File: src/rtl/link_burst_master_pkg.sv
// Shared types and default parameters for the burst link master.
package link_burst_master_pkg;

  localparam int unsigned DataWDef    = 8;
  localparam int unsigned BurstLenDef = 4;
  localparam int unsigned TimeoutDef  = 16;

  typedef enum logic [2:0] {
    StIdle  = 3'd0,
    StFetch = 3'd1,
    StReq   = 3'd2,
    StDrop  = 3'd3,
    StDone  = 3'd4,
    StErr   = 3'd5
  } state_e;

  // A burst is in flight from the first fetch up to and including the done cycle.
  function automatic logic state_is_busy(input state_e s);
    return (s == StFetch) || (s == StReq) || (s == StDrop) || (s == StDone);
  endfunction

endpackage

File: src/rtl/link_burst_master_timeout_ctr.sv
// Wait-cycle counter for one handshake phase; flags expiry on the last allowed cycle.
module link_burst_master_timeout_ctr #(
  parameter int unsigned TIMEOUT = 16
) (
  input  logic clk_i,
  input  logic rst_ni,
  input  logic clr_i,
  input  logic en_i,
  output logic expired_o
);

  localparam int unsigned CntW = $clog2(TIMEOUT);
  localparam logic [CntW-1:0] MaxVal = CntW'(TIMEOUT - 1);
  // The count reaches TIMEOUT-1 at the end of the cycle whose current value is TIMEOUT-2.
  localparam logic [CntW-1:0] ExpVal = CntW'(TIMEOUT - 2);

  logic [CntW-1:0] cnt_q, cnt_d;

  // Clear wins over count; saturate so a stalled FSM cannot wrap back to zero.
  always_comb begin
    cnt_d = cnt_q;
    if (clr_i) begin
      cnt_d = '0;
    end else if (en_i && (cnt_q != MaxVal)) begin
      cnt_d = cnt_q + CntW'(1);
    end
  end

  // Counter register.
  always_ff @(posedge clk_i or negedge rst_ni) begin
    if (!rst_ni) begin
      cnt_q <= '0;
    end else begin
      cnt_q <= cnt_d;
    end
  end

  assign expired_o = en_i && (cnt_q == ExpVal);

endmodule

File: src/rtl/link_burst_master.sv
// Burst master: fetches BURST_LEN words from a valid/ready source and sends each
// over a 4-phase req/ack link, with per-phase ack timeout and a sticky error.
module link_burst_master
  import link_burst_master_pkg::*;
#(
  parameter int unsigned DATA_W    = DataWDef,
  parameter int unsigned BURST_LEN = BurstLenDef,
  parameter int unsigned TIMEOUT   = TimeoutDef,
  localparam int unsigned CntW     = $clog2(BURST_LEN + 1)
) (
  input  logic              clk_i,
  input  logic              rst_ni,
  input  logic              start_i,
  input  logic [DATA_W-1:0] src_data_i,
  input  logic              src_valid_i,
  output logic              src_ready_o,
  output logic              req_o,
  input  logic              ack_i,
  output logic [DATA_W-1:0] data_o,
  output logic              busy_o,
  output logic [CntW-1:0]   word_cnt_o,
  output logic              done_o,
  output logic              err_o
);

  localparam logic [CntW-1:0] LastIdx = CntW'(BURST_LEN - 1);

  state_e            state_q, state_d;
  logic              req_q, req_d;
  logic              done_q, done_d;
  logic              err_q, err_d;
  logic [DATA_W-1:0] data_q, data_d;
  logic [CntW-1:0]   wc_q, wc_d;
  logic              tmo_clr, tmo_en, tmo_expired;

  link_burst_master_timeout_ctr #(
    .TIMEOUT (TIMEOUT)
  ) u_timeout_ctr (
    .clk_i     (clk_i),
    .rst_ni    (rst_ni),
    .clr_i     (tmo_clr),
    .en_i      (tmo_en),
    .expired_o (tmo_expired)
  );

  // Next-state, capture and bookkeeping for the burst FSM.
  always_comb begin
    state_d = state_q;
    data_d  = data_q;
    wc_d    = wc_q;
    err_d   = err_q;
    tmo_clr = 1'b0;
    tmo_en  = 1'b0;
    unique case (state_q)
      StIdle, StErr: begin
        if (start_i) begin
          state_d = StFetch;
          wc_d    = '0;
          err_d   = 1'b0;
        end
      end
      StFetch: begin
        if (src_valid_i) begin
          data_d  = src_data_i;
          state_d = StReq;
          tmo_clr = 1'b1;
        end
      end
      StReq: begin
        tmo_en = 1'b1;
        // An ack in the expiry cycle still counts as success.
        if (ack_i) begin
          state_d = StDrop;
          tmo_clr = 1'b1;
        end else if (tmo_expired) begin
          state_d = StErr;
          err_d   = 1'b1;
        end
      end
      StDrop: begin
        tmo_en = 1'b1;
        if (!ack_i) begin
          wc_d    = wc_q + CntW'(1);
          state_d = (wc_q == LastIdx) ? StDone : StFetch;
        end else if (tmo_expired) begin
          state_d = StErr;
          err_d   = 1'b1;
        end
      end
      StDone: begin
        state_d = StIdle;
      end
      default: begin
        state_d = StIdle;
      end
    endcase
    // req and done are registered copies of the state being entered.
    req_d  = (state_d == StReq);
    done_d = (state_d == StDone);
  end

  // State and output registers; reset drops req at once and reports nothing.
  always_ff @(posedge clk_i or negedge rst_ni) begin
    if (!rst_ni) begin
      state_q <= StIdle;
      req_q   <= 1'b0;
      done_q  <= 1'b0;
      err_q   <= 1'b0;
      data_q  <= '0;
      wc_q    <= '0;
    end else begin
      state_q <= state_d;
      req_q   <= req_d;
      done_q  <= done_d;
      err_q   <= err_d;
      data_q  <= data_d;
      wc_q    <= wc_d;
    end
  end

  assign src_ready_o = (state_q == StFetch);
  assign req_o       = req_q;
  assign data_o      = data_q;
  assign busy_o      = state_is_busy(state_q);
  assign word_cnt_o  = wc_q;
  assign done_o      = done_q;
  assign err_o       = err_q;

endmodule

File: config.mk
export PLATFORM = asap7
export DESIGN_NAME = link_burst_master
export DESIGN_NICKNAME = d
export VERILOG_FILES = /design/src/rtl/link_burst_master_pkg.sv /design/src/rtl/link_burst_master_timeout_ctr.sv /design/src/rtl/link_burst_master.sv
export SDC_FILE = /design/constraint.sdc
export NUM_CORES = 1
export LEC_CHECK = 0
export BUFFER_PORTS_ARGS = -buffer_cell BUFx2_ASAP7_75t_R
export CORE_MARGIN = 1.5
export CORE_UTILIZATION = 61
export CORNER = BC
export CTS_BUF_LIST = BUFx4_ASAP7_75t_R
export DETAILED_ROUTE_END_ITERATION = 16
export GPL_ROUTABILITY_DRIVEN = 0
export PLACE_DENSITY = 0.88
export SYNTH_ARGS = -nofsm -noshare
export SYNTH_HDL_FRONTEND = slang
export SYNTH_SLANG_ARGS = --single-unit
File: constraint.sdc
# times in ps, capacitances in fF
create_clock -name clk_i -period 475 [get_ports clk_i]
set_input_delay 47.5 -clock clk_i [delete_from_list [all_inputs] [get_ports clk_i]]
set_output_delay 47.5 -clock clk_i [all_outputs]
set_load 2 [all_outputs]
==> impl_metrics.py, run 1 <==
metrics = {
    "run_status": {
        "status": "finished, final reports clean",
    },
    "clock_tree": {
        "postCtsResizedCells": 0,
        "numCtsBuffers": 3,
        "root_buffer": "BUFx4",
        "cts.sinks": 21,
        "postCtsHoldBufs": 0,
        "post_cts.repair.setup_buffers": 0,
        "htree_levels": 1,
        "tritoncts": "done",
        "clock_latency_ps": 39,
        "clkTransAtPathRegs_ps": 18,
        "cts_buffer_depth": 2,
    },
    "finish": {
        "multi_input_area_sq_um": 7.90,
        "fillers": 139,
        "instances_no_fill": 211,
        "seq_area_sq_um": 7.96,
        "post-route-util_pct": 76.8,
        "diodes": 0,
        "fin_nets": 187,
        "synthToLayoutAreaGrowth_pct": 17.5,
        "drive_gt1_share_pct": 32.9,
    },
    "setup_path": {
        "path_cells": "INVx1 > XNOR2x2 > BUFx2",
        "cp_max_fo": 12,
        "slowest_delay_ps": 72,
        "critical-path-slowest-cell": "DFFASRHQNx1",
        "path_buf_inv": 2,
        "required_ps": 428,
        "cp_top_family": "flip-flops",
        "worst_ep_arrival_time_ps": 189,
        "reg2reg_slack_ps": 250,
        "start_kind": "flip-flop",
        "path_class": "reg -> out",
        "end_kind": "output port",
    },
    "grt": {
        "grt_pass1_vias": 1148,
        "grt_pass1_wl_microns": 531,
        "grt.total_usage_pct": 5.82,
        "grt_max_degree": 22,
        "overflow": 0,
    },
    "place": {
        "dp.cells": 207,
        "dp_hpwl_microns": 256,
        "io_buffers": 28,
    },
    "yosys": {
        "synthTopCellsByArea": "DFFASRHQNx1 (44%), NOR2x1 (5.3%), AO21x1 (4.8%)",
        "ys_warn_count": 1,
        "synth.most_common_cell": "DFFASRHQNx1",
        "synthCells": 129,
        "synth_area_sq_um": 18.1,
        "yosysSeqAreaShare_pct": 43.9,
        "ys.flop_type": "DFFASRHQNx1",
        "synth_top_cell_by_area": "DFFASRHQNx1",
        "synth-seq-cells": 21,
        "synth_top_area_share_pct": 43.9,
        "ys_types": 30,
        "synth-async-reset-ratio_pct": 100,
        "syn_area_per_cell_sq_um": 0.140,
        "yosys-top-cells-count": "DFFASRHQNx1 (21), INVx1 (20), NOR2x1 (11), AO21x1 (10)",
    },
    "detailed_routing": {
        "wl_per_cell_microns": 1.53,
        "dr_total_vias": 1261,
        "drc": 0,
        "drt_iter0_markers": 61,
        "drt_pass1_iterations": 3,
        "wl_m3_microns": 149,
        "wl_m2_microns": 131,
        "avgViaCountPerCell": 5.98,
        "wl_m4_microns": 30,
        "postRouteAntennaNets": 0,
        "wl_microns": 322,
    },
    "sta": {
        "final_max_slew_viol_count": 0,
        "relSlewSlack_pct": 66.5,
        "min_period_over_period_pct": 49.7,
        "tightest_slew_ps": 107,
        "finClkSkew_ps": 2.42,
        "fmax_mhz": 4230,
        "finalSetupTns_ps": 0,
        "setup_viol": 0,
        "fin_hold_ws_ps": 15.6,
        "rsz0062_at_grt": "no",
        "min_period_ps": 236,
        "timing_hold_violations_final": 0,
    },
    "floorplanning": {
        "ios": 29,
        "start_util_pct": 65.4,
        "coreArea_sq_um": 27.7,
        "die_h_microns": 8.45,
        "die_w_microns": 8.45,
        "dieArea_sq_um": 71.4,
        "num_rows": 19,
    },
    "power": {
        "powerDensity_nw_per_um2": 16200,
        "peakVddDrop_mv": 7.97,
        "power_mw": 0.344,
        "leakage_nw": 9.68,
    },
    "flow_run": {
        "cap_violations": 0,
    },
    "min_path": {
        "min_path_type": "in -> async",
    },
}
## path summary, 6_finish.rpt
kind,from,to,depth (start not counted)
max in group asynchronous,rst_ni,word_cnt_o[0],1
worst max register to register,state_q[0],u_timeout_ctr.cnt_q[0],4
min in group clk_i,src_data_i[2],data_o[2],2
worst max-delay path,state_q[2],busy_o,3
worst min register to register,word_cnt_o[2],word_cnt_o[2],1
worst min-delay path,rst_ni,data_o[2],1
## area by class of cell
cell class              count  area share [%]
clock inverters             1           0.274
multi-input cells          77            37.1
clock buffers               3            1.44
repair buffers             28            9.59
tie cells                  21            4.32
well taps                  38            5.21
flip-flops and latches     21            37.4
inverters                  22            4.66
## sequential cells by signal, summed over array words and instances (netlist names)
name                 flops
data_o                   8
done_o                   1
err_o                    1
req_o                    1
state_q                  3
u_timeout_ctr.cnt_q      4
word_cnt_o               3
## where the power goes
group          internal (mW)  leakage (nW)  total (mW)  switching, mW
combinational         0.0879          7.10       0.170         0.0817
clock                 0.0159         0.261      0.0361         0.0202
sequential            0.0973          2.33       0.138         0.0409
## per-layer routing
| layer | vias to the layer above | track usage [%] | part of all wire (%) |
|---|---|---|---|
| M1 | 491 | - | - |
| M2 | 684 | 13.5 | 41 |
| M3 | 75 | 11.0 | 46 |
| M4 | 11 | 2.31 | 9.3 |
| M5 | 0 | 1.80 | 3.1 |
| M6 | 0 | 0 | 0 |
| M7 | - | 0 | 0 |
## per-stage QoR
| stage | worst slack (ps) | cell area (sq um) |
|---|---|---|
| after floorplan | 319 | 19.0 |
| after global placement | 257 | 20.9 |
| after detailed placement | 252 | 20.9 |
| after CTS | 240 | 21.3 |
| after global routing | 233 | 21.3 |
| final | 239 | 21.3 |
## cells by family after synthesis
logic type,count (synthesis),synth area share (%)
adders and majority gates,1,0.724
buffers and inverters,30,12.2
and+or+nand+nor,43,23.2
xor gates and xnor gates,1,0.885
AOI/OAI and AO/OA,32,18.8
DFF,21,43.9
other,1,0.241
## layout by cell type (no fill, tap or decap)
| cell type | synthesis | routed |
|---|---|---|
| AND2x2 | 5 | 5 |
| AND2x4 | 1 | 1 |
| AND3x1 | 6 | 6 |
| AND3x2 | 1 | 1 |
| AND4x1 | 2 | 2 |
| AO21x1 | 10 | 10 |
| AO21x2 | 3 | 3 |
| AO221x2 | 1 | 1 |
| AO32x1 | 2 | 2 |
| AOI21x1 | 3 | 3 |
| BUFx2 | 0 | 28 |
| BUFx4 | 0 | 3 |
| DFFASRHQNx1 | 21 | 21 |
| INVx1 | 20 | 20 |
| INVx2 | 2 | 3 |
| MAJx2 | 1 | 1 |
| NAND2x1 | 4 | 4 |
| NAND2x2 | 1 | 1 |
| NOR2x1 | 11 | 11 |
| NOR3x2 | 1 | 1 |
| OA211x2 | 3 | 3 |
| OA21x2 | 4 | 4 |
| OAI21x1 | 5 | 5 |
| OAI22x1 | 1 | 1 |
| OR2x2 | 1 | 1 |
| OR3x1 | 5 | 5 |
| OR4x1 | 5 | 5 |
| TIEHIx1 | 1 | 21 |
| XNOR2x2 | 1 | 1 |
Power figures use the tool's default switching activity.
==> run 2, diff against run 1 <==
--- a/config.mk
+++ b/config.mk
@@ -5,14 +5,15 @@
 export SDC_FILE = /design/constraint.sdc
 export NUM_CORES = 1
 export LEC_CHECK = 0
+export ABC_AREA = 1
 export BUFFER_PORTS_ARGS = -buffer_cell BUFx2_ASAP7_75t_R
 export CORE_MARGIN = 1.5
-export CORE_UTILIZATION = 61
+export CORE_UTILIZATION = 58
 export CORNER = BC
 export CTS_BUF_LIST = BUFx4_ASAP7_75t_R
 export DETAILED_ROUTE_END_ITERATION = 16
 export GPL_ROUTABILITY_DRIVEN = 0
-export PLACE_DENSITY = 0.88
+export PLACE_DENSITY = 0.83
 export SYNTH_ARGS = -nofsm -noshare
 export SYNTH_HDL_FRONTEND = slang
 export SYNTH_SLANG_ARGS = --single-unit
==> constraint.sdc (replaced) <==
# times in ps, capacitances in fF
create_clock -name clk_i -period 220 [get_ports clk_i]
set_input_delay 22 -clock clk_i [delete_from_list [all_inputs] [get_ports clk_i]]
set_output_delay 22 -clock clk_i [all_outputs]
set_load 2 [all_outputs]
==> impl_metrics.py, run 2 <==
metrics = {
    "yosys": {
        "yosys-top-cells-count": "INVx1 (22), DFFASRHQNx1 (21), NAND2x1 (21), NOR2x1 (15), AO21x1 (13)",
        "synth_top_cell_by_area": "DFFASRHQNx1",
        "synth-async-reset-ratio_pct": 100,
        "yosysSeqAreaShare_pct": 38.4,
        "synthTopCellsByArea": "DFFASRHQNx1 (38%), NAND2x1 (8.9%), NOR2x1 (6.3%)",
        "yosys.area_share.adder_pct": 0,
        "synth_area_sq_um": 20.7,
        "synth-compound-area-share_pct": 15.4,
        "synth-seq-cells": 21,
        "synth.most_common_cell": "INVx1",
        "syn_area_per_cell_sq_um": 0.137,
        "synthSimpleGateAreaFrac_pct": 33.6,
        "ys.flop_type": "DFFASRHQNx1",
        "synth_xor_area_share_pct": 2.32,
        "synth_comb_area_leader": "simple AND/OR/NAND/NOR gates",
        "synthCells": 151,
        "ys_warn_count": 1,
        "synth_top_area_share_pct": 38.4,
        "ys_types": 28,
    },
    "sta": {
        "min_period_over_period_pct": 96.9,
        "fmax_mhz": 4690,
        "rsz0062_at_grt": "no",
        "tightest_slew_ps": 69.7,
        "timing.final.ws_setup_ps": 6.83,
        "finClkSkew_ps": 1.77,
        "setup_viol": 0,
        "finalSetupTns_ps": 0,
        "min_period_ps": 213,
        "final_max_slew_viol_count": 0,
        "timing_hold_violations_final": 0,
        "relSlewSlack_pct": 78.2,
    },
    "grt": {
        "grt.total_usage_pct": 5.99,
        "grt_max_degree": 22,
        "grt_pass1_vias": 1370,
        "grt_pass1_wl_microns": 611,
        "overflow": 0,
    },
    "finish": {
        "fin_nets": 217,
        "largest_reg_flops": 8,
        "diodes": 0,
        "fin_area_sq_um": 25.0,
        "drive_gt1_share_pct": 31.0,
        "most-common-layout-cells": "BUFx2 (29), INVx1 (22), NAND2x1 (21), DFFASRHQNx1 (21), TIEHIx1 (21)",
        "layout_commonest_cell": "BUFx2",
        "fillers": 172,
        "synthToLayoutAreaGrowth_pct": 20.7,
    },
    "floorplanning": {
        "start_util_pct": 61.6,
        "ios": 29,
        "dieArea_sq_um": 80.6,
        "num_rows": 21,
        "coreArea_sq_um": 33.7,
        "die_w_microns": 8.98,
        "die_h_microns": 8.98,
    },
    "clock_tree": {
        "postCtsResizedCells": 0,
        "numCtsBuffers": 3,
        "clock_latency_ps": 39,
        "htree_levels": 1,
        "cts.sinks": 21,
        "tritoncts": "done",
        "cts_buffer_depth": 2,
        "root_buffer": "BUFx4",
        "clkTransAtPathRegs_ps": 18,
    },
    "setup_path": {
        "reg2reg_from": "state_q[2]",
        "worst_ep_arrival_time_ps": 191,
        "path_cells": "NAND2x2 > NOR2x2 > BUFx3 > BUFx2",
        "critical-path-slowest-cell": "DFFASRHQNx1",
        "cp_top_family": "flip-flops",
        "path_class": "reg -> out",
        "required_ps": 198,
        "path_buf_inv": 2,
        "slowest_delay_ps": 70,
        "reg2reg_to": "word_cnt_o[1]",
        "reg2reg_slack_ps": 22,
        "cp_max_fo": 10,
        "end_kind": "output port",
        "r2r_cells": 6,
        "start_kind": "flip-flop",
    },
    "place": {
        "place_area_sq_um": 24.4,
        "dp_hpwl_microns": 304,
        "io_buffers": 28,
        "pre_cts_ws_ps": 26.1,
    },
    "detailed_routing": {
        "drc": 0,
        "drt_pass1_iterations": 3,
        "postRouteAntennaNets": 0,
        "wl_per_cell_microns": 1.52,
        "drt_iter0_markers": 21,
        "avgViaCountPerCell": 5.86,
        "dr_total_vias": 1435,
        "wl_microns": 372,
    },
    "run_status": {
        "status": "finished, final reports clean",
    },
    "power": {
        "seqPwrFrac_pct": 28.6,
        "switching_share_pct": 47.0,
        "powerDensity_nw_per_um2": 37000,
        "p_int_mw": 0.492,
        "leakage_nw": 12.3,
        "power_frac_clock_pct": 9.5,
        "power_mw": 0.927,
        "combPwrFrac_pct": 61.9,
        "p_switching_mw": 0.435,
        "peakVddDrop_mv": 9.32,
    },
    "min_path": {
        "min_path_type": "in -> async",
    },
    "flow_run": {
        "cap_violations": 0,
    },
}
==> run 2: changes by cell type after synthesis, moves of 4 or more <==
cell	delta
AOI21x1	+5
AND2x2	-5
OR4x1	-5
BUFx6f	-4
OR3x1	-4
NOR3x1	+4
NOR2x1	+4
NAND2x2	+6
NAND2x1	+17
==> run 2: what timing repair did <==
action	CTS	global route
setup endpoints to repair	0	1
hold buffers	1	0
setup buffers	0	1
hold endpoints to repair	21	0
==> run 2: metal layers <==
metal  track usage, %  vias to the layer above  routed length [microns]
M1                  -                      550                        -
M2               12.7                      792                      140
M3               12.0                       78                      183
M4               2.71                       15                       37
M5               1.78                        0                       10
M6                  0                        0                        0
M7                  0                        -                        0
==> run 2: logic make-up (layout without fill, tap and decap cells) <==
group,Yosys count,count (layout)
xor gates and xnor gates,3,3
buffers and inverters,31,63
AOI/OAI and AO/OA,31,31
and+or+nand+nor,64,64
other,1,21
DFF,21,21
==> run 2: through the flow <==
stage	hold WS, ps	instances	utilization, %
after floorplan	5.10	171	-
after global placement	32.1	239	72.5
after detailed placement	32.5	239	72.5
after CTS	2.30	244	73.9
after global routing	2.69	245	74.3
final	0.760	245	74.3
==> run 2: cell type report <==
cell class	instances	area [sq um]	share of cell area (%)
tie	21	0.919	3.67
timing repair buffer	32	2.43	9.73
clock buffer	4	0.408	1.63
multi-input combinational	98	10.6	42.5
tap	42	1.22	4.89
inverter	27	1.44	5.77
sequential	21	7.96	31.8
==> run 2: worst max path at each step <==
stage                from             to  cells after the start
6_report       state_q[1]    src_ready_o                      4
3_5_place_dp   state_q[2]  word_cnt_o[1]                      6
3_3_place_gp   state_q[2]  word_cnt_o[1]                      6
5_1_grt        state_q[1]    src_ready_o                      4
2_1_floorplan  state_q[2]  word_cnt_o[1]                      6
4_1_cts        state_q[0]    src_ready_o                      5
==> run 2: power groups by stage <==
stage	Combinational [mW]	Clock, mW	Sequential (mW)
after CTS	0.560	0.0878	0.276
after global routing	0.599	0.0910	0.268
after global placement	0.549	0	0.278
after detailed placement	0.557	0	0.279
after floorplan	0.503	0	0.253
final	0.574	0.0879	0.265
